The PDK used here is IHP SG13G2 with a modified .lib file: the timing, capacitance and power values were changed, while the .lef, .gds and wire RC files are unchanged. All results below are for the modified .lib, and differ from what the original PDK gives.

## src/rtl/comparador_sequencia_jogadas_if.sv

```systemverilog
// rtl/comparador_sequencia_jogadas_if.sv - play-sequence comparator control, play and status bundle
interface comparador_sequencia_jogadas_if #(
    parameter int LARGURA      = 4,
    parameter int PROFUNDIDADE = 16
);
    localparam int IND = $clog2(PROFUNDIDADE);

    logic               limpa;
    logic               grava;
    logic [LARGURA-1:0] dado_gravado;
    logic               iniciar;
    logic [LARGURA-1:0] jogada;
    logic               jogada_valida;

    logic               igual;
    logic               diferente;
    logic               fim_acerto;
    logic               fim_erro;
    logic [IND-1:0]     indice;
    logic [IND:0]       carregados;
    logic               cheio;
    logic               comparando;

    // game FSM / play-input side
    modport master (
        output limpa, grava, dado_gravado, iniciar, jogada, jogada_valida,
        input  igual, diferente, fim_acerto, fim_erro, indice, carregados, cheio, comparando
    );

    // comparator side
    modport slave (
        input  limpa, grava, dado_gravado, iniciar, jogada, jogada_valida,
        output igual, diferente, fim_acerto, fim_erro, indice, carregados, cheio, comparando
    );
endinterface

```

## src/rtl/comparador_sequencia_jogadas.sv

```systemverilog
// rtl/comparador_sequencia_jogadas.sv - stores a reference play sequence and checks player plays against it
module comparador_sequencia_jogadas #(
    parameter int LARGURA      = 4,
    parameter int PROFUNDIDADE = 16
) (
    input  logic                          clock,
    input  logic                          reset,
    comparador_sequencia_jogadas_if.slave bus
);
    localparam int IND = $clog2(PROFUNDIDADE);
    localparam logic [IND:0] MAX_CARGA = (IND+1)'(PROFUNDIDADE);

    typedef enum logic [1:0] {
        CARGA   = 2'd0,
        COMPARA = 2'd1,
        ACERTOU = 2'd2,
        ERROU   = 2'd3
    } estado_t;

    estado_t            estado, estado_n;
    logic [IND:0]       carregados, carregados_n;
    logic [IND-1:0]     indice, indice_n;
    logic               igual, igual_n;
    logic               diferente, diferente_n;
    logic               escreve;
    logic               cheio;
    logic               ultima;
    logic [LARGURA-1:0] referencia;

    // contents are never reset; carregados alone says which entries are valid
    logic [LARGURA-1:0] mem [0:PROFUNDIDADE-1];

    assign cheio      = (carregados == MAX_CARGA);
    assign referencia = mem[indice];
    assign ultima     = ({1'b0, indice} == (carregados - 1'b1));

    always_ff @(posedge clock) begin
        if (escreve) begin
            mem[carregados[IND-1:0]] <= bus.dado_gravado;
        end
    end

    always_ff @(posedge clock or posedge reset) begin
        if (reset) begin
            estado     <= CARGA;
            carregados <= '0;
            indice     <= '0;
            igual      <= 1'b0;
            diferente  <= 1'b0;
        end else begin
            estado     <= estado_n;
            carregados <= carregados_n;
            indice     <= indice_n;
            igual      <= igual_n;
            diferente  <= diferente_n;
        end
    end

    always_comb begin
        estado_n     = estado;
        carregados_n = carregados;
        indice_n     = indice;
        igual_n      = 1'b0;
        diferente_n  = 1'b0;
        escreve      = 1'b0;

        if (bus.limpa) begin
            estado_n     = CARGA;
            carregados_n = '0;
            indice_n     = '0;
        end else begin
            case (estado)
                CARGA: begin
                    if (bus.grava && !cheio) begin
                        escreve      = 1'b1;
                        carregados_n = carregados + 1'b1;
                    end
                    if (bus.iniciar && (carregados != '0)) begin
                        estado_n = COMPARA;
                        indice_n = '0;
                    end
                end
                COMPARA: begin
                    // a restart outranks a play arriving in the same cycle
                    if (bus.iniciar) begin
                        indice_n = '0;
                    end else if (bus.jogada_valida) begin
                        if (bus.jogada == referencia) begin
                            igual_n = 1'b1;
                            if (ultima) begin
                                estado_n = ACERTOU;
                            end else begin
                                indice_n = indice + 1'b1;
                            end
                        end else begin
                            diferente_n = 1'b1;
                            estado_n    = ERROU;
                        end
                    end
                end
                ACERTOU, ERROU: begin
                    if (bus.iniciar) begin
                        estado_n = COMPARA;
                        indice_n = '0;
                    end
                end
                default: begin
                    estado_n = CARGA;
                end
            endcase
        end
    end

    assign bus.igual      = igual;
    assign bus.diferente  = diferente;
    assign bus.fim_acerto = (estado == ACERTOU);
    assign bus.fim_erro   = (estado == ERROU);
    assign bus.indice     = indice;
    assign bus.carregados = carregados;
    assign bus.cheio      = cheio;
    assign bus.comparando = (estado == COMPARA);
endmodule

```

## src/flat_wrapper.sv

```systemverilog
// flat-port wrapper written by rule: the top's interface ports become plain ports
module comparador_sequencia_jogadas_flat 
#(
    parameter int LARGURA      = 4,
    parameter int PROFUNDIDADE = 16
)
  (clock, reset, bus_limpa, bus_grava, bus_dado_gravado, bus_iniciar, bus_jogada, bus_jogada_valida, bus_igual, bus_diferente, bus_fim_acerto, bus_fim_erro, bus_indice, bus_carregados, bus_cheio, bus_comparando);
  comparador_sequencia_jogadas_if #(.LARGURA(LARGURA), .PROFUNDIDADE(PROFUNDIDADE)) bus_i ();
  input  logic clock;
  input  logic reset;
  input wire logic [$bits(bus_i.limpa)-1:0] bus_limpa;
  input wire logic [$bits(bus_i.grava)-1:0] bus_grava;
  input wire logic [$bits(bus_i.dado_gravado)-1:0] bus_dado_gravado;
  input wire logic [$bits(bus_i.iniciar)-1:0] bus_iniciar;
  input wire logic [$bits(bus_i.jogada)-1:0] bus_jogada;
  input wire logic [$bits(bus_i.jogada_valida)-1:0] bus_jogada_valida;
  output wire logic [$bits(bus_i.igual)-1:0] bus_igual;
  output wire logic [$bits(bus_i.diferente)-1:0] bus_diferente;
  output wire logic [$bits(bus_i.fim_acerto)-1:0] bus_fim_acerto;
  output wire logic [$bits(bus_i.fim_erro)-1:0] bus_fim_erro;
  output wire logic [$bits(bus_i.indice)-1:0] bus_indice;
  output wire logic [$bits(bus_i.carregados)-1:0] bus_carregados;
  output wire logic [$bits(bus_i.cheio)-1:0] bus_cheio;
  output wire logic [$bits(bus_i.comparando)-1:0] bus_comparando;
  assign bus_i.limpa = bus_limpa;
  assign bus_i.grava = bus_grava;
  assign bus_i.dado_gravado = bus_dado_gravado;
  assign bus_i.iniciar = bus_iniciar;
  assign bus_i.jogada = bus_jogada;
  assign bus_i.jogada_valida = bus_jogada_valida;
  assign bus_igual = bus_i.igual;
  assign bus_diferente = bus_i.diferente;
  assign bus_fim_acerto = bus_i.fim_acerto;
  assign bus_fim_erro = bus_i.fim_erro;
  assign bus_indice = bus_i.indice;
  assign bus_carregados = bus_i.carregados;
  assign bus_cheio = bus_i.cheio;
  assign bus_comparando = bus_i.comparando;
  comparador_sequencia_jogadas #(.LARGURA(LARGURA), .PROFUNDIDADE(PROFUNDIDADE)) u_core (.clock(clock), .reset(reset), .bus(bus_i));
endmodule
```

## config.mk

```make
export PLATFORM = ihp-sg13g2
export DESIGN_NAME = comparador_sequencia_jogadas_flat
export DESIGN_NICKNAME = d
export VERILOG_FILES = /design/src/rtl/comparador_sequencia_jogadas_if.sv /design/src/rtl/comparador_sequencia_jogadas.sv /design/src/flat_wrapper.sv
export SDC_FILE = /design/constraint.sdc
export NUM_CORES = 1
export LEC_CHECK = 0
export BUFFER_PORTS_ARGS = -buffer_cell sg13g2_buf_2
export CAP_MARGIN = 20
export CORE_MARGIN = 20
export CORE_UTILIZATION = 55
export CTS_BUF_LIST = sg13g2_buf_8
export DETAILED_ROUTE_END_ITERATION = 8
export GPL_ROUTABILITY_DRIVEN = 0
export LIB_FILES = /design/modified/sg13g2_stdcell_typ_1p20V_25C.lib
export MAX_ROUTING_LAYER = Metal4
export PLACE_DENSITY = 0.89
export SKIP_CTS_REPAIR_TIMING = 1
export SYNTH_ARGS = -nofsm -noshare
export SYNTH_HDL_FRONTEND = slang
export SYNTH_SLANG_ARGS = --single-unit
```

## constraint.sdc

```tcl
create_clock -name clock -period 2.5 [get_ports clock]
set_clock_uncertainty 0.15 [all_clocks]
set_input_delay 0.5 -clock clock [delete_from_list [all_inputs] [get_ports clock]]
set_output_delay 0.5 -clock clock [all_outputs]
set_load 0.01 [all_outputs]
```

## ihp-sg13g2_excerpts/config.mk

```make
# Some lines of ihp-sg13g2/config.mk
# The design's config.mk overrides what is set with ?=.
export DONT_USE_CELLS += \
sg13g2_lgcp_1 \
sg13g2_sighold \
sg13g2_slgcp_1 \
sg13g2_dfrbp_2
export MIN_ROUTING_LAYER    ?= Metal2
export MAX_ROUTING_LAYER    ?= Metal5
```

## ihp-sg13g2_excerpts/tech.lef

```lef
# Some lines of ihp-sg13g2/lef/sg13g2_tech.lef
LAYER Metal2
  TYPE ROUTING ;
  DIRECTION VERTICAL ;
  PITCH 0.48 ;
  WIDTH 0.20 ;
END Metal2
LAYER Metal3
  TYPE ROUTING ;
  DIRECTION HORIZONTAL ;
  PITCH 0.42 ;
  WIDTH 0.20 ;
END Metal3
LAYER Metal4
  TYPE ROUTING ;
  DIRECTION VERTICAL ;
  PITCH 0.48 ;
  WIDTH 0.20 ;
END Metal4
LAYER Metal5
  TYPE ROUTING ;
  DIRECTION HORIZONTAL ;
  PITCH 0.42 ;
  WIDTH 0.20 ;
END Metal5
# Some lines of ihp-sg13g2/lef/sg13g2_stdcell.lef
SITE CoreSite
  CLASS CORE ;
  SIZE 0.48 BY 3.78 ;
END CoreSite
```

## ihp-sg13g2_excerpts/setRC.tcl

```tcl
# Some lines of ihp-sg13g2/setRC.tcl
# kohm/um and pF/um, for estimates until the routed wires are extracted.
set_layer_rc -layer Metal2 -resistance 2.53519E-03 -capacitance 1.69121E-04
set_layer_rc -layer Metal3 -resistance 1.54329E-03 -capacitance 1.82832E-04
set_layer_rc -layer Metal4 -resistance 6.31424E-04 -capacitance 1.66454E-04
set_layer_rc -layer Metal5 -resistance 6.84051E-04 -capacitance 8.57431E-05
set_wire_rc -signal -resistance 2.07259E-03 -capacitance 1.73072E-04
set_wire_rc -clock -resistance 2.48603E-03 -capacitance 1.44812E-04
```

## ihp-sg13g2_excerpts/modified/cells.lib

```liberty
/* modified .lib (not the original values) */
/* An excerpt, not the whole library; the values are the modified ones that the flow read. It holds,
   for a selection of cell families, the type with the most instances after synthesis (run 1). Some
   cells of the worst setup path after layout (run 1) are included. Some of that path's arcs have
   their delay table, with only the index points near the path's slews and loads. Where several
   tables fit an arc's edges, the slowest sets its delay; tables that set no delay on this path are
   left out. The other tables are samples, cut to their first index points. Everything else is left
   out. */
/* /design/modified/sg13g2_stdcell_typ_1p20V_25C.lib (modified) */
library (sg13g2_stdcell_typ_1p20V_25C) {
  delay_model : table_lookup;
  capacitive_load_unit (1,pf);
  leakage_power_unit : "1pW";
  time_unit : "1ns";
  voltage_unit : "1V";
  nom_voltage : 1.2;
  power_lut_template (POWER_7x7ds1) {
    variable_1 : input_transition_time;
    variable_2 : total_output_net_capacitance;
  }
  lu_table_template (TIMING_DELAY_7x7ds1) {
    variable_1 : input_net_transition;
    variable_2 : total_output_net_capacitance;
  }
  power_lut_template (passive_POWER_7x1ds1) {
    variable_1 : input_transition_time;
  }
  cell (sg13g2_a21oi_1) {
    area : 9.072;
    cell_leakage_power : 145.386;
    pin (Y) {
      direction : "output";
      function : "!((A1*A2)+B1)";
    }
    pin (A1) {
      direction : "input";
      capacitance : 0.0022303;
    }
    pin (A2) {
      direction : "input";
      capacitance : 0.00225662;
    }
    pin (B1) {
      direction : "input";
      capacitance : 0.00212993;
    }
  }
  cell (sg13g2_a22oi_1) {
    area : 10.8486;
    pin (Y) {
      direction : "output";
      function : "!((A1*A2)+(B1*B2))";
      timing () {
        related_pin : "A2";
        timing_sense : negative_unate;
        timing_type : combinational;
        when : "(A1 * B1)";
        cell_rise (TIMING_DELAY_7x7ds1) {
          index_1 ("0.0186, 0.0966");
          index_2 ("0.001, 0.0234");
          values ( \
            "0.0675305, 0.211387", \
            "0.100581, 0.248546" \
          );
        }
      }
    }
    pin (A1) {
      direction : "input";
      capacitance : 0.00229667;
    }
    pin (A2) {
      direction : "input";
      capacitance : 0.00229081;
    }
    pin (B1) {
      direction : "input";
      capacitance : 0.00224802;
    }
    pin (B2) {
      direction : "input";
      capacitance : 0.00223139;
    }
  }
  cell (sg13g2_and2_1) {
    area : 9.072;
    cell_leakage_power : 286.229;
    pin (X) {
      direction : "output";
      function : "(A*B)";
      timing () {
        related_pin : "A";
        timing_sense : positive_unate;
        timing_type : combinational;
        cell_rise (TIMING_DELAY_7x7ds1) {
          index_1 ("0.0186, 0.0966, 0.174");
          index_2 ("0.001, 0.0234");
          values ( \
            "0.10475, 0.21343", \
            "0.15561, 0.265827", \
            "0.188985, 0.300508" \
          );
        }
      }
    }
    pin (A) {
      direction : "input";
      capacitance : 0.00188149;
    }
    pin (B) {
      direction : "input";
      capacitance : 0.00187673;
    }
  }
  cell (sg13g2_buf_1) {
    area : 7.2576;
    cell_leakage_power : 164.372;
    pin (X) {
      direction : "output";
      function : "A";
      timing () {
        related_pin : "A";
        timing_sense : positive_unate;
        timing_type : combinational;
        cell_rise (TIMING_DELAY_7x7ds1) {
          index_1 ("0.0186, 0.0966, 0.174");
          index_2 ("0.001, 0.0234, 0.039");
          values ( \
            "0.0830005, 0.192576, 0.265348", \
            "0.138567, 0.249211, 0.322101", \
            "0.173326, 0.285201, 0.357953" \
          );
        }
      }
    }
    pin (A) {
      direction : "input";
      capacitance : 0.00167491;
    }
  }
  cell (sg13g2_buf_8) {
    area : 23.5872;
    pin (X) {
      direction : "output";
      function : "A";
      timing () {
        related_pin : "A";
        timing_sense : positive_unate;
        timing_type : combinational;
        cell_rise (TIMING_DELAY_7x7ds1) {
          index_1 ("0.0186, 0.0966");
          index_2 ("0.001, 0.1872, 0.312");
          values ( \
            "0.0933036, 0.214947, 0.288205", \
            "0.156443, 0.280051, 0.35306" \
          );
        }
      }
    }
    pin (A) {
      direction : "input";
      capacitance : 0.00633868;
    }
  }
  cell (sg13g2_dfrbpq_1) {
    area : 48.9888;
    cell_leakage_power : 1189.5;
    pin (Q) {
      direction : "output";
      function : "IQ";
    }
    pin (CLK) {
      direction : "input";
      capacitance : 0.00224344;
      internal_power () {
        rise_power (passive_POWER_7x1ds1) {
          index_1 ("0.0186, 0.0966");
          values ( \
            "0.00894791, 0.00863501" \
          );
        }
      }
    }
    pin (D) {
      direction : "input";
      capacitance : 0.00114989;
    }
    pin (RESET_B) {
      direction : "input";
      capacitance : 0.00412019;
    }
    ff (IQ,IQN) {
      clear : "RESET_B'";
      clocked_on : "CLK";
      next_state : "D";
    }
  }
  cell (sg13g2_dfrbpq_2) {
    area : 50.8032;
    pin (Q) {
      direction : "output";
      function : "IQ";
      timing () {
        related_pin : "CLK";
        timing_sense : non_unate;
        timing_type : rising_edge;
        cell_rise (TIMING_DELAY_7x7ds1) {
          index_1 ("0.0186, 0.0966");
          index_2 ("0.001, 0.0468");
          values ( \
            "0.172503, 0.246422", \
            "0.211179, 0.285089" \
          );
        }
      }
    }
    pin (CLK) {
      direction : "input";
      capacitance : 0.00225104;
    }
    pin (D) {
      direction : "input";
      capacitance : 0.00115286;
    }
    pin (RESET_B) {
      direction : "input";
      capacitance : 0.00415588;
    }
    ff (IQ,IQN) {
      clear : "RESET_B'";
      clocked_on : "CLK";
      next_state : "D";
    }
  }
  cell (sg13g2_inv_1) {
    area : 5.4432;
    cell_leakage_power : 129.787;
    pin (Y) {
      direction : "output";
      function : "!(A)";
      timing () {
        related_pin : "A";
        timing_sense : negative_unate;
        timing_type : combinational;
        cell_rise (TIMING_DELAY_7x7ds1) {
          index_1 ("0.0186, 0.0966, 0.174");
          index_2 ("0.001, 0.0234");
          values ( \
            "0.0289962, 0.119705", \
            "0.0561651, 0.179604", \
            "0.0697376, 0.227052" \
          );
        }
      }
    }
    pin (A) {
      direction : "input";
      capacitance : 0.00203589;
    }
  }
  cell (sg13g2_mux2_1) {
    area : 18.144;
    cell_leakage_power : 335.021;
    pin (X) {
      direction : "output";
      function : "(!S*A0)+(S*A1)";
      internal_power () {
        related_pin : "S";
        rise_power (POWER_7x7ds1) {
          index_1 ("0.0186, 0.0966, 0.174");
          index_2 ("0.001, 0.0234, 0.039");
          values ( \
            "0.00853216, 0.00888993, 0.00891578", \
            "0.0084463, 0.00878593, 0.00884082", \
            "0.00841698, 0.00869005, 0.00874795" \
          );
        }
      }
    }
    pin (A0) {
      direction : "input";
      capacitance : 0.00239127;
    }
    pin (A1) {
      direction : "input";
      capacitance : 0.00248076;
    }
    pin (S) {
      direction : "input";
      capacitance : 0.00434327;
    }
  }
  cell (sg13g2_mux4_1) {
    area : 38.1024;
    pin (X) {
      direction : "output";
      function : "(A0*(!S0*!S1))+(A1*(S0*!S1))+(A2*(!S0*S1))+(A3*(S0*S1))";
      timing () {
        related_pin : "A2";
        timing_sense : positive_unate;
        timing_type : combinational;
        cell_fall (TIMING_DELAY_7x7ds1) {
          index_1 ("0.0186, 0.0966, 0.174");
          index_2 ("0.001, 0.0234");
          values ( \
            "0.254826, 0.376399", \
            "0.302743, 0.424334", \
            "0.340705, 0.462601" \
          );
        }
      }
    }
    pin (A0) {
      direction : "input";
      capacitance : 0.00239286;
    }
    pin (A1) {
      direction : "input";
      capacitance : 0.00237338;
    }
    pin (A2) {
      direction : "input";
      capacitance : 0.0023917;
    }
    pin (A3) {
      direction : "input";
      capacitance : 0.00244482;
    }
    pin (S0) {
      direction : "input";
      capacitance : 0.00709395;
    }
    pin (S1) {
      direction : "input";
      capacitance : 0.00431552;
    }
  }
  cell (sg13g2_nand2_1) {
    area : 7.2576;
    cell_leakage_power : 91.8075;
    pin (Y) {
      direction : "output";
      function : "!(A*B)";
    }
    pin (A) {
      direction : "input";
      capacitance : 0.00230874;
    }
    pin (B) {
      direction : "input";
      capacitance : 0.0023825;
    }
  }
  cell (sg13g2_nand2_2) {
    area : 10.8864;
    pin (Y) {
      direction : "output";
      function : "!(A*B)";
      timing () {
        related_pin : "B";
        timing_sense : negative_unate;
        timing_type : combinational;
        cell_fall (TIMING_DELAY_7x7ds1) {
          index_1 ("0.0186, 0.0966, 0.174");
          index_2 ("0.001, 0.0468, 0.078");
          values ( \
            "0.0513159, 0.203773, 0.305506", \
            "0.0877539, 0.260334, 0.363162", \
            "0.108211, 0.308606, 0.416093" \
          );
        }
      }
    }
    pin (A) {
      direction : "input";
      capacitance : 0.0044733;
    }
    pin (B) {
      direction : "input";
      capacitance : 0.0045705;
    }
  }
  cell (sg13g2_nor2_1) {
    area : 7.2576;
    cell_leakage_power : 194.87;
    pin (Y) {
      direction : "output";
      function : "!(A+B)";
      timing () {
        related_pin : "A";
        timing_sense : negative_unate;
        timing_type : combinational;
        cell_rise (TIMING_DELAY_7x7ds1) {
          index_1 ("0.0186, 0.0966, 0.174");
          index_2 ("0.001, 0.0234");
          values ( \
            "0.0570491, 0.235167", \
            "0.0892304, 0.277494", \
            "0.106716, 0.314427" \
          );
        }
      }
    }
    pin (A) {
      direction : "input";
      capacitance : 0.00206766;
    }
    pin (B) {
      direction : "input";
      capacitance : 0.00198496;
    }
  }
  cell (sg13g2_o21ai_1) {
    area : 9.072;
    cell_leakage_power : 282.407;
    pin (Y) {
      direction : "output";
      function : "!((A1+A2)*B1)";
      timing () {
        related_pin : "A1";
        timing_sense : negative_unate;
        timing_type : combinational;
        cell_rise (TIMING_DELAY_7x7ds1) {
          index_1 ("0.0186, 0.0966");
          index_2 ("0.001, 0.0234, 0.039");
          values ( \
            "0.0808782, 0.270589, 0.400491", \
            "0.115371, 0.309799, 0.440043" \
          );
        }
      }
    }
    pin (A1) {
      direction : "input";
      capacitance : 0.00225894;
    }
    pin (A2) {
      direction : "input";
      capacitance : 0.0022382;
    }
    pin (B1) {
      direction : "input";
      capacitance : 0.00215045;
    }
  }
  cell (sg13g2_or3_1) {
    area : 12.7008;
    cell_leakage_power : 134.115;
    pin (X) {
      direction : "output";
      function : "(A+B+C)";
      timing () {
        related_pin : "A";
        timing_sense : positive_unate;
        timing_type : combinational;
        cell_rise (TIMING_DELAY_7x7ds1) {
          index_1 ("0.0186, 0.0966");
          index_2 ("0.001, 0.0234");
          values ( \
            "0.0794044, 0.162602", \
            "0.129694, 0.213377" \
          );
        }
      }
    }
    pin (A) {
      direction : "input";
      capacitance : 0.00259423;
    }
    pin (B) {
      direction : "input";
      capacitance : 0.00252763;
    }
    pin (C) {
      direction : "input";
      capacitance : 0.00240308;
    }
  }
  cell (sg13g2_tiehi) {
    area : 7.2576;
    cell_leakage_power : 66.1954;
    pin (L_HI) {
      direction : "output";
      function : "1";
    }
  }
  cell (sg13g2_xnor2_1) {
    area : 14.5152;
    cell_leakage_power : 422.644;
    pin (Y) {
      direction : "output";
      function : "!(A^B)";
      timing () {
        related_pin : "B";
        timing_sense : non_unate;
        timing_type : combinational;
        cell_rise (TIMING_DELAY_7x7ds1) {
          index_1 ("0.0186, 0.0966");
          index_2 ("0.001, 0.0234");
          values ( \
            "0.0433688, 0.165793", \
            "0.069404, 0.198925" \
          );
        }
      }
      internal_power () {
        related_pin : "B";
        rise_power (POWER_7x7ds1) {
          index_1 ("0.0186, 0.0966, 0.174");
          index_2 ("0.001, 0.0234");
          values ( \
            "0.00890922, 0.00887219", \
            "0.00853157, 0.00870813", \
            "0.00853782, 0.00872375" \
          );
        }
      }
    }
    pin (A) {
      direction : "input";
      capacitance : 0.0037666;
    }
    pin (B) {
      direction : "input";
      capacitance : 0.00340917;
    }
  }
}
```

(results with the modified .lib)
# [Cells and area after synthesis (run 1), for the excerpt's cell types]
[synth_cell_usage] lib_cell="dfrbpq_1" count=77 area_um2=3772.1
[synth_cell_usage] lib_cell="mux2_1" count=74 area_um2=1342.7
[synth_cell_usage] lib_cell="mux4_1" count=16 area_um2=609.6
[synth_cell_usage] lib_cell="nor2_1" count=15 area_um2=108.9
[synth_cell_usage] lib_cell="xnor2_1" count=13 area_um2=188.7
[synth_cell_usage] lib_cell="buf_1" count=12 area_um2=87.1
[synth_cell_usage] lib_cell="nand2_1" count=8 area_um2=58.1
[synth_cell_usage] lib_cell="inv_1" count=6 area_um2=32.7
[synth_cell_usage] lib_cell="buf_8" count=5 area_um2=117.9
[synth_cell_usage] lib_cell="a21oi_1" count=5 area_um2=45.4
[synth_cell_usage] lib_cell="o21ai_1" count=5 area_um2=45.4
[synth_cell_usage] lib_cell="and2_1" count=4 area_um2=36.3
[synth_cell_usage] lib_cell="a22oi_1" count=2 area_um2=21.7
[synth_cell_usage] lib_cell="or3_1" count=1 area_um2=12.7
[synth_cell_usage] lib_cell="nand2_2" count=1 area_um2=10.9
[synth_cell_usage] lib_cell="tiehi" count=1 area_um2=7.3
[synth_cell_usage] lib_cell="other types (20)" count=54 area_um2=689.5
[synth_cell_usage] lib_cell="all cells" count=299 area_um2=7186.8

# [Cell delays on the worst setup path of the routed design (run 1)]
# Loads are pin plus wire capacitance. Wire resistance can move a delay away from a plain table lookup.
[layout_launch] path_kind="register -> register" launch_clk_at_ns=0.3731
[layout_arcs] lib_cell="dfrbpq_2" arc="CLK -> Q" edges="rise -> rise" input_wire_delay_ns=0.0000 input_transition_ns=0.0519 load_cap_pF=0.0372 arc_delay_ns=0.2471 out_arrival_ns=0.6202
[layout_arcs] lib_cell="buf_8" arc="A -> X" edges="rise -> rise" input_wire_delay_ns=0.0008 input_transition_ns=0.0884 load_cap_pF=0.0627 arc_delay_ns=0.1906 out_arrival_ns=0.8116
[layout_arcs] lib_cell="mux4_1" arc="S0 -> X" edges="rise -> fall" input_wire_delay_ns=0.0002 input_transition_ns=0.0754 load_cap_pF=0.0093 arc_delay_ns=0.3804 out_arrival_ns=1.1921
[layout_arcs] lib_cell="mux4_1" arc="A2 -> X" edges="fall -> fall" input_wire_delay_ns=0.0001 input_transition_ns=0.0842 load_cap_pF=0.0039 arc_delay_ns=0.3110 out_arrival_ns=1.5033
[layout_arcs] lib_cell="xnor2_1" arc="B -> Y" edges="fall -> rise" input_wire_delay_ns=0.0000 input_transition_ns=0.0618 load_cap_pF=0.0052 arc_delay_ns=0.0817 out_arrival_ns=1.5850
[layout_arcs] lib_cell="nand2_2" arc="B -> Y" edges="rise -> fall" input_wire_delay_ns=0.0000 input_transition_ns=0.0712 load_cap_pF=0.0110 arc_delay_ns=0.1120 out_arrival_ns=1.6971
[layout_arcs] lib_cell="a21oi_2" arc="B1 -> Y" edges="fall -> rise" input_wire_delay_ns=0.0002 input_transition_ns=0.0785 load_cap_pF=0.0090 arc_delay_ns=0.0938 out_arrival_ns=1.7911
[layout_arcs] lib_cell="buf_1" arc="A -> X" edges="rise -> rise" input_wire_delay_ns=0.0000 input_transition_ns=0.0771 load_cap_pF=0.0169 arc_delay_ns=0.2028 out_arrival_ns=1.9939
[layout_arcs] lib_cell="nand3_1" arc="C -> Y" edges="rise -> fall" input_wire_delay_ns=0.0000 input_transition_ns=0.1287 load_cap_pF=0.0071 arc_delay_ns=0.1976 out_arrival_ns=2.1915
[layout_arcs] lib_cell="nand2b_1" arc="A_N -> Y" edges="fall -> fall" input_wire_delay_ns=0.0001 input_transition_ns=0.1411 load_cap_pF=0.0033 arc_delay_ns=0.1778 out_arrival_ns=2.3694
[layout_arcs] lib_cell="a22oi_1" arc="A2 -> Y" edges="fall -> rise" input_wire_delay_ns=0.0000 input_transition_ns=0.0826 load_cap_pF=0.0042 arc_delay_ns=0.1154 out_arrival_ns=2.4849
[layout_path_end] t_arrival_ns=2.4849 required_time_ns=2.5883 setup_slack_ns=0.1034

(results with the modified .lib)
==> parameters.txt, run 1 <==
Parameter                              Value

Run status
  Status ... complete, but fails checks
  Violations in the final reports ... fanout limit

Hold path
  Number of cells traversed by the worst hold path ... 2
  Hold path startpoint ... u_core.bus.carregados[4]
  Min-delay worst type ... reg -> reg
  Worst hold path endpoint ... u_core.bus.carregados[4]

Clock tree
  Max H-tree Level ... 4
  Worst-Skew Late Latency ... 0.38 ns
  CTS Buffer Depth ... 2
  Clock tree from TritonCTS ... built
  Number of buffers added by the clock tree synthesis step ... 17
  Buffer type at the clock tree root ... sg13g2_buf_8
  Clock tree sinks ... 77
  Clock-pin transition on the worst setup and hold timing paths ... 0.05 ns

Routing
  DRC violation count after routing ... 0
  Detail-routed via count per cell ... 6.19
  Drt pass-1 iters ... 5
  DRC violation total after the first TritonRoute iteration ... 186
  Via count ... 2623
  Total Routed Length ... 12200 µm
  Number of nets with antenna violations after routing ... 0
  Routed wirelength normalized by instance count ... 28.8 µm

Layout
  Number of nets in the finished design ... 437
  Combined area of the multi-input logic cells ... 0.00302 mm²
  Fillcell total ... 560
  Reg area ... 0.00377 mm²
  Area growth, synth to finish ... 16.1%
  Count of placed standard cells in the final layout, fillers left out ... 424
  Antenna diode instance count ... 0
  Fraction of layout cells with a size suffix above 1 ... 17.0%

Synth
  XOR/XNOR Fraction of Synth Area ... 2.83%
  Sequential element share of the synthesized area ... 52.5%
  Simple-gate share of the synthesized area ... 9.54%
  Main synth FF type ... sg13g2_dfrbpq_1
  Number of warnings issued by yosys ... 1
  Share of the synthesized area in compound gates (AO/OA/AOI/OAI) ... 2.50%
  Synth unique cells ... 36
  Fraction of synthesized area in multiplexers ... 27.2%
  Cell area after synthesis ... 0.00719 mm²
  Instance count of the mapped netlist ... 299
  Register bit count reported by yosys ... 77
  Main combinational cell family by area after synthesis ... multiplexers
  Avg Synthesized Cell Area ... 24.0 µm²

Power
  Maximum vdd ir drop ... 3430 µV
  Leakage ... 0.423 µW
  Post-layout total power ... 2460 µW
  Power density over the cells ... 294 mW/mm²

Floorplan
  Floorplan die height ... 154 µm
  Number of rows created at floorplan ... 29
  Tapcell count ... 0
  Area of the die ... 0.0238 mm²
  Core region area ... 0.0125 mm²
  Initial core utilization ... 57.6%
  Top Ports ... 29
  Die Span X ... 154 µm

Setup path
  Startpoint kind of the worst setup timing path ... flop
  Endpoint type of the worst setup path ... flop
  Internal reg-to-reg setup slack ... 0.10 ns
  Worst-path fanout max ... 6
  Startpoint of the worst-slack reg-to-reg timing path ... u_core.bus.indice[0]
  Required arrival time at the worst endpoint ... 2.59 ns
  Logic depth of the worst register-to-register path ... 10
  Arrival time of the worst setup path ... 2.48 ns
  Critical path start-end classification ... reg -> reg
  Terminus of the critical flop-to-flop path ... u_core.bus.indice[0]

Global routing
  GRT Total Usage ... 9.86%
  Vias in the first global route ... 2730
  Global-route wire length before repair ... 18400 µm
  Overflow left after global routing ... 0
  Pin count of the biggest net entering global routing ... 17
  Number of antenna violations at the first check in global routing ... 0

Placed design
  DP Cell Count ... 401
  HPWL after DPL ... 9130 µm
  Port-buffer cells ... 28
  Post-place setup slack ... -0.0412 ns

STA
  Maximum clock frequency ... 417 MHz
  Setup violations, final ... 0
  Relative slew slack ... 81.1%
  Endpoints failing hold ... 0
  Tmin final ... 2.40 ns
  Max Transition Viols Final ... 0
  Tcrit/Tclk final ... 95.9%
  Pins over their fanout limit ... 1
  Minimum setup slack in the final design ... 0.103 ns
  Least-Margin Pin Slew ... 0.474 ns

Run
  Number of max-cap violations ... 0
==> cells in the final DEF (no fill, tap or decap), types with 4 or more instances in the layout <==
master           Yosys  routed
sg13g2_and2_1        4       4
sg13g2_buf_8         5      23
sg13g2_nor2b_1       4       4
sg13g2_nand2b_1      6       6
sg13g2_tiehi         1      64
sg13g2_nor2_1       15      15
sg13g2_dfrbpq_1     77      76
sg13g2_mux4_1       16      16
sg13g2_xnor2_1      13      13
sg13g2_a21oi_1       5       5
sg13g2_buf_2         0      32
sg13g2_inv_1         6       9
sg13g2_nor3_1        5       5
sg13g2_nand2_1       8       8
sg13g2_mux2_1       74      74
sg13g2_nand3_1       5       5
sg13g2_nor2_2        6       6
sg13g2_o21ai_1       5       5
sg13g2_buf_1        12      26
==> through the flow <==
| stage | hold slack, ns | utilization [%] | TNS (ns) | cell area, µm² |
|---|---|---|---|---|
| after floorplan | 0.187 | - | 0 | 7640 |
| after global placement | 0.182 | 62.6 | 0 | 7810 |
| after detailed placement | 0.192 | 62.6 | -0.0412 | 7810 |
| after CTS | 0.192 | 65.9 | -0.0982 | 8220 |
| after global routing | 0.191 | 66.9 | -0.0298 | 8350 |
| final | 0.207 | 66.9 | 0 | 8350 |
==> layer usage <==
metal   wire, µm  GRT usage (%)
Metal5         0              -
Metal4       325          0.174
Metal3      5190           10.7
Metal2      6710           18.5
==> cell families (layout without fill, tap and decap cells) <==
family | Yosys count | after routing
AOI/OAI and AO/OA | 17 | 17
xor gates and xnor gates | 14 | 14
other | 1 | 64
muxes | 90 | 90
DFF | 77 | 77
and+or+nand+nor | 70 | 70
buffers and inverters | 30 | 92
==> cell usage after synthesis, types with 6 or more instances <==
master,instances,area share (%)
sg13g2_buf_1,12,1.2
sg13g2_nand2b_1,6,0.76
sg13g2_mux2_1,74,19
sg13g2_nand2_1,8,0.81
sg13g2_xnor2_1,13,2.6
sg13g2_inv_1,6,0.45
sg13g2_mux4_1,16,8.5
sg13g2_dfrbpq_1,77,52
sg13g2_nor2_2,6,0.91
sg13g2_nor2_1,15,1.5
==> state kept, by name, indices dropped and copies added (netlist names) <==
signal	cells
u_core.bus.carregados	5
u_core.bus.indice	4
u_core.estado	2
u_core.bus.igual	1
u_core.bus.diferente	1
u_core.mem	64
==> worst max-delay path: stages (launching register included) <==
cell and delay (ns):
sg13g2_dfrbpq_2 0.25, sg13g2_buf_8 0.19, sg13g2_mux4_1 0.38, sg13g2_mux4_1 0.31, sg13g2_xnor2_1 0.08, sg13g2_nand2_2 0.11
sg13g2_a21oi_2 0.09, sg13g2_buf_1 0.20, sg13g2_nand3_1 0.20, sg13g2_nand2b_1 0.18, sg13g2_a22oi_1 0.12
==> how the worst max path moves through the flow <==
stage                                         from              endpoint  cells past startpoint  slack (ns)
after global placement        u_core.bus.indice[0]  u_core.bus.indice[2]                      9        0.05
after global routing      u_core.bus.carregados[2]      u_core.mem[6][2]                      7       -0.01
after detailed placement      u_core.bus.indice[0]  u_core.bus.indice[2]                      9       -0.04
final                         u_core.bus.indice[0]  u_core.bus.indice[0]                     10        0.10
after CTS                     u_core.bus.indice[0]  u_core.bus.indice[2]                      9       -0.07
after floorplan               u_core.bus.indice[0]  u_core.bus.indice[2]                     11        0.12
==> power breakdown <==
| group | internal, µW | switching (µW) | total, µW |
|---|---|---|---|
| registers | 1430 | 33.1 | 1460 |
| clock network | 383 | 274 | 657 |
| logic | 215 | 124 | 339 |
| total | 2030 | 431 | 2460 |
==> cell type report <==
cell class	count	area share, %
sequential	77	45.2
multi-input combinational	191	36.2
tie	64	5.57
timing repair buffer	64	7.43
clock buffer	17	4.80
clock inverter	3	0.196
inverter	8	0.565
No activity file was read; power rests on OpenSTA's default activity.
==> run 2, diff against run 1 <==
CORE_UTILIZATION = 60   (was 55)
PLACE_DENSITY = 0.92   (was 0.89)
clock period = 2.7 ns   (was 2.5 ns; I/O delays follow)
(results with the modified .lib)
==> run 2 against run 1 <==
The run still ends with fanout limit unresolved; fmax fell by 7.3%; clock power down 8.5%; via count down 0.61%; utilization grew 4.3 points; critical path type unchanged; power shrank 8.3%; worst setup slack improved by 0.012 ns; combinational power is 11% lower.
==> parameters.txt, run 2 (same netlist as run 1, synthesis figures left out) <==
Parameter                              Value

STA
  Relative slew slack ... 80.9%
  Endpoints failing hold ... 0
  Tcrit/Tclk final ... 95.7%
  Least-Margin Pin Slew ... 0.478 ns
  Setup violations, final ... 0
  Max Transition Viols Final ... 0
  Pins over their fanout limit ... 1
  Tmin final ... 2.59 ns
  Maximum clock frequency ... 387 MHz

Global routing
  Vias in the first global route ... 2703
  Overflow left after global routing ... 0
  Pin count of the biggest net entering global routing ... 17
  GRT Total Usage ... 10.8%
  Number of antenna violations at the first check in global routing ... 0
  Global-route wire length before repair ... 18800 µm

Run status
  Violations in the final reports ... fanout limit
  Status ... complete, but fails checks

Hold path
  Min-delay worst type ... reg -> reg

Layout
  Commonest non-fill, non-tap cell in the layout ... sg13g2_dfrbpq_1
  Most used cells in the layout excluding fill and tap cells ... sg13g2_dfrbpq_1 (77), sg13g2_mux2_1 (74), sg13g2_tiehi (64), sg13g2_buf_2 (30), sg13g2_buf_1 (23)
  Antenna diode instance count ... 0
  Final standard cell utilization of the core ... 71.2%
  Area growth, synth to finish ... 14.3%
  Fraction of layout cells with a size suffix above 1 ... 15.9%
  Combined area of the multi-input logic cells ... 0.00302 mm²
  Number of flip-flops under the largest register name ... 64
  Reg area ... 0.00377 mm²
  Number of nets in the finished design ... 429
  Fillcell total ... 482
  Final instance area ... 0.00822 mm²

Setup path
  Worst-path fanout max ... 6
  Startpoint kind of the worst setup timing path ... flop
  Critical path start-end classification ... reg -> reg
  Endpoint type of the worst setup path ... flop
  Arrival time of the worst setup path ... 2.67 ns
  Required arrival time at the worst endpoint ... 2.78 ns

Floorplan
  Initial core utilization ... 62.3%
  Core region area ... 0.0115 mm²
  Die Span X ... 149 µm
  Floorplan die height ... 149 µm
  Number of rows created at floorplan ... 28
  Tapcell count ... 0
  Area of the die ... 0.0223 mm²
  Top Ports ... 29

Clock tree
  Clock tree sinks ... 77
  Number of buffers added by the clock tree synthesis step ... 17
  Max H-tree Level ... 4
  Clock tree from TritonCTS ... built
  Buffer type at the clock tree root ... sg13g2_buf_8
  Clock-pin transition on the worst setup and hold timing paths ... 0.05 ns
  CTS Buffer Depth ... 2
  Worst-Skew Late Latency ... 0.37 ns

Routing
  Detail-routed via count per cell ... 6.27
  Total Routed Length ... 12000 µm
  Number of nets with antenna violations after routing ... 0
  Routed wirelength normalized by instance count ... 28.9 µm
  Max Used Layer ... Metal4
  Drt pass-1 iters ... 4
  DRC violation total after the first TritonRoute iteration ... 158
  Wire length on Metal2 ... 6100 µm
  Via count ... 2607
  Sum of Metal4 wire segment lengths after detailed routing ... 606 µm
  DRC violation count after routing ... 0
  Metal3 layer wire length in the routed design ... 5330 µm

Placed design
  Port-buffer cells ... 28
  Area after detailed placement ... 0.00777 mm²
  HPWL after DPL ... 8870 µm

Power
  Power density over the cells ... 274 mW/mm²
  Post-layout total power ... 2250 µW
  Leakage ... 0.365 µW
  Maximum vdd ir drop ... 2750 µV

Run
  Number of max-cap violations ... 0
-- run 2: cell types whose count changed in the layout (fill, tap and decap cells not counted), sizes merged --
cell | before | now
buf | 81 | 73
-- run 2: metrics by stage --
stage | hold slack [ns] | setup TNS, ns | std cells | worst slack [ns]
floorplan | 0.187 | 0 | 362 | 0.322
global placement | 0.186 | 0 | 396 | 0.0628
detailed placement | 0.187 | -0.0257 | 396 | -0.0257
CTS | 0.202 | -0.0402 | 416 | -0.0402
global route | 0.214 | -0.00340 | 416 | -0.00340
finish | 0.201 | 0 | 416 | 0.115
-- run 2: layout make-up --
type / instances / area share [%]
timing repair buffer: 56 / 5.98
multi-input combinational: 191 / 36.8
sequential: 77 / 45.9
clock inverter: 3 / 0.199
clock buffer: 17 / 4.88
inverter: 8 / 0.574
tie: 64 / 5.65
-- run 2: path summary, 6_finish.rpt --
path,start,end,slack (ns),depth (start not counted)
setup / recovery,u_core.bus.indice[0],u_core.bus.indice[2],0.11,9
hold / removal,u_core.bus.carregados[3],u_core.bus.carregados[3],0.20,2
setup reg to reg,u_core.bus.indice[0],u_core.bus.indice[2],0.11,9
hold reg to reg,u_core.bus.carregados[3],u_core.bus.carregados[3],0.20,2
max in group asynchronous,reset,u_core.bus.indice[3],1.54,3
min in group asynchronous,reset,u_core.bus.carregados[3],0.46,2
-- run 2: report_power, final --
group	internal [µW]	switching, µW
combinational	184	117
sequential	1320	27.7
clock	355	246
-- run 2: worst max-delay path, cell delays in order, from the launching register on --
cell and delay [ns]:
sg13g2_dfrbpq_1 0.24, sg13g2_buf_1 0.30, sg13g2_mux2_1 0.34, sg13g2_mux4_1 0.31, sg13g2_xnor2_1 0.09, sg13g2_nand3_1 0.15
sg13g2_a21oi_2 0.15, sg13g2_and4_2 0.40, sg13g2_nand4_1 0.19, sg13g2_nand3_1 0.13
-- run 2: layer usage --
layer	vias to the layer above	global-route usage, %
Metal2	1204	19.2
Metal5	-	-
Metal3	89	12.4
Metal1	1314	-
Metal4	0	0.315
==> run 3, diff against run 2 <==
==> constraint.sdc (replaced) <==
create_clock -name clock -period 2.7 [get_ports clock]
set_clock_uncertainty 0.15 [all_clocks]
set_input_delay 0.27 -clock clock [delete_from_list [all_inputs] [get_ports clock]]
set_output_delay 0.27 -clock clock [all_outputs]
set_load 0.01 [all_outputs]
(results with the modified .lib)
==> run 3 against run 2 <==
The run still ends with fanout limit unresolved; critical endpoint unchanged; utilization increased by 0.30 points; power decreased by 0.27%; hold slack got worse by 0.14 ns; final area increased by 0.42%; sequential power about the same; routed wire length decreased by 2.4%; combinational power decreased by 1%; first-iteration DRC count increased by 21%; largest power group unchanged.
==> parameters.txt, run 3 (same netlist as run 1, synthesis figures left out) <==
Parameter                              Value

Power
  Power density over the cells ... 272 mW/mm²
  Maximum vdd ir drop ... 1610 µV
  Leakage ... 0.364 µW
  Flop pwr share ... 60.1%
  Switching Fraction ... 17.2%
  Cell-internal power ... 1860 µW
  Net switching power ... 385 µW
  Clock network power share ... 26.6%
  Combinational cell fraction of total power ... 13.3%

Floorplan
  Floorplan die height ... 149 µm
  Tapcell count ... 0
  Die Span X ... 149 µm
  Core region area ... 0.0115 mm²
  Initial core utilization ... 62.3%
  Top Ports ... 29
  Area of the die ... 0.0223 mm²
  Number of rows created at floorplan ... 28

Clock tree
  Clock-pin transition on the worst setup and hold timing paths ... 0.05 ns
  Clock tree sinks ... 77
  CTS Buffer Depth ... 2
  Max H-tree Level ... 4
  Number of buffers added by the clock tree synthesis step ... 17
  Worst-Skew Late Latency ... 0.37 ns
  Clock tree from TritonCTS ... built
  Buffer type at the clock tree root ... sg13g2_buf_8

Setup path
  Launch point of the critical path ... u_core.bus.indice[0]
  Critical path start-end classification ... reg -> reg
  Required arrival time at the worst endpoint ... 2.77 ns
  Crit-path leading delay family ... simple AND/OR/NAND/NOR gates
  Startpoint of the worst-slack reg-to-reg timing path ... u_core.bus.indice[0]
  Arrival time of the worst setup path ... 2.65 ns
  Crit path cell chain ... buf_2, mux4_1, mux2_1, xnor2_1, nand3_1, a21oi_2, and4_2, nand4_1, nand3_1
  Buf/Inv on CP ... 1
  Startpoint kind of the worst setup timing path ... flop
  Peak per-stage delay on the critical path ... 0.42 ns
  Endpoint type of the worst setup path ... flop
  Internal reg-to-reg setup slack ... 0.12 ns
  Cell occurring most often along the worst timing path ... sg13g2_nand3_1
  Cell type of the slowest stage on the worst timing path ... sg13g2_mux4_1
  Worst-path fanout max ... 6

Layout
  Final standard cell utilization of the core ... 71.5%
  Area growth, synth to finish ... 14.8%
  Final instance area ... 0.00825 mm²
  Number of nets in the finished design ... 432
  Commonest non-fill, non-tap cell in the layout ... sg13g2_dfrbpq_1
  Number of flip-flops under the largest register name ... 64
  Most used cells in the layout excluding fill and tap cells ... sg13g2_dfrbpq_1 (77), sg13g2_mux2_1 (74), sg13g2_tiehi (64), sg13g2_buf_2 (34), sg13g2_buf_1 (21)
  Fraction of layout cells with a size suffix above 1 ... 16.7%
  Antenna diode instance count ... 0

Placed design
  Post-place setup slack ... 0.117 ns
  Port-buffer cells ... 28
  Area after detailed placement ... 0.00775 mm²
  HPWL after DPL ... 8770 µm

STA
  Maximum clock frequency ... 388 MHz
  Pins over their fanout limit ... 1
  Relative slew slack ... 80.0%
  Least-Margin Pin Slew ... 0.501 ns
  Tcrit/Tclk final ... 95.5%
  Endpoints failing hold ... 0
  Max Transition Viols Final ... 0
  Summed negative setup slack over all endpoints ... 0 ns
  Hold_ws ... 0.0618 ns
  Minimum setup slack in the final design ... 0.122 ns
  Tmin final ... 2.58 ns
  Setup violations, final ... 0

Routing
  DRC violation total after the first TritonRoute iteration ... 191
  Routed wirelength normalized by instance count ... 28.0 µm
  Total Routed Length ... 11700 µm
  Detail-routed via count per cell ... 6.13
  DRC violation count after routing ... 0
  Drt pass-1 iters ... 4
  Number of nets with antenna violations after routing ... 0
  Via count ... 2569

Run
  Number of max-cap violations ... 0

Global routing
  Number of antenna violations at the first check in global routing ... 0
  Vias in the first global route ... 2710
  GRT Total Usage ... 10.4%
  Pin count of the biggest net entering global routing ... 17
  Global-route wire length before repair ... 17900 µm
  Overflow left after global routing ... 0

Run status
  Violations in the final reports ... fanout limit
  Status ... complete, but fails checks

Hold path
  Hold path startpoint ... bus_jogada_valida
  Min-delay worst type ... in -> reg
==> run 3: path summary, 6_finish.rpt <==
path,end,depth (start not counted)
min in group asynchronous,u_core.bus.carregados[1],2
worst max register to register,u_core.bus.indice[2],9
worst max-delay path,u_core.bus.indice[2],9
max in group asynchronous,u_core.bus.indice[2],3
worst min-delay path,u_core.bus.igual,2
worst min register to register,u_core.bus.carregados[1],2
==> run 3: final cells by class <==
class | count | area (µm²)
sequential | 77 | 3770
multi-input combinational | 191 | 3030
inverter | 8 | 47.2
clock buffer | 17 | 401
clock inverter | 3 | 16.3
fill | 456 | 3280
timing repair buffer | 59 | 523
tie | 64 | 464
==> run 3: metal layers <==
metal / global-route usage (%) / wire, µm / vias to the layer above / share of wire, %
Metal2: 18.7 / 5890 / 1164 / 50
Metal5: - / 0 / - / 0
Metal1: - / - / 1324 / -
Metal4: 0.650 / 620 / 0 / 5.3
Metal3: 11.5 / 5230 / 81 / 45
==> run 3: metrics by stage <==
stage,cells,power (µW)
finish,419,2250
global route,419,2320
CTS,413,2250
detailed placement,393,1660
global placement,393,1650
floorplan,362,1620
==> run 3: power groups by stage <==
| stage | Sequential [µW] | Clock [µW] | Combinational (µW) |
|---|---|---|---|
| final | 1350 | 598 | 298 |
| after global routing | 1350 | 648 | 319 |
| after CTS | 1350 | 607 | 291 |
| after detailed placement | 1370 | 0 | 287 |
| after global placement | 1370 | 0 | 280 |
| after floorplan | 1360 | 0 | 262 |
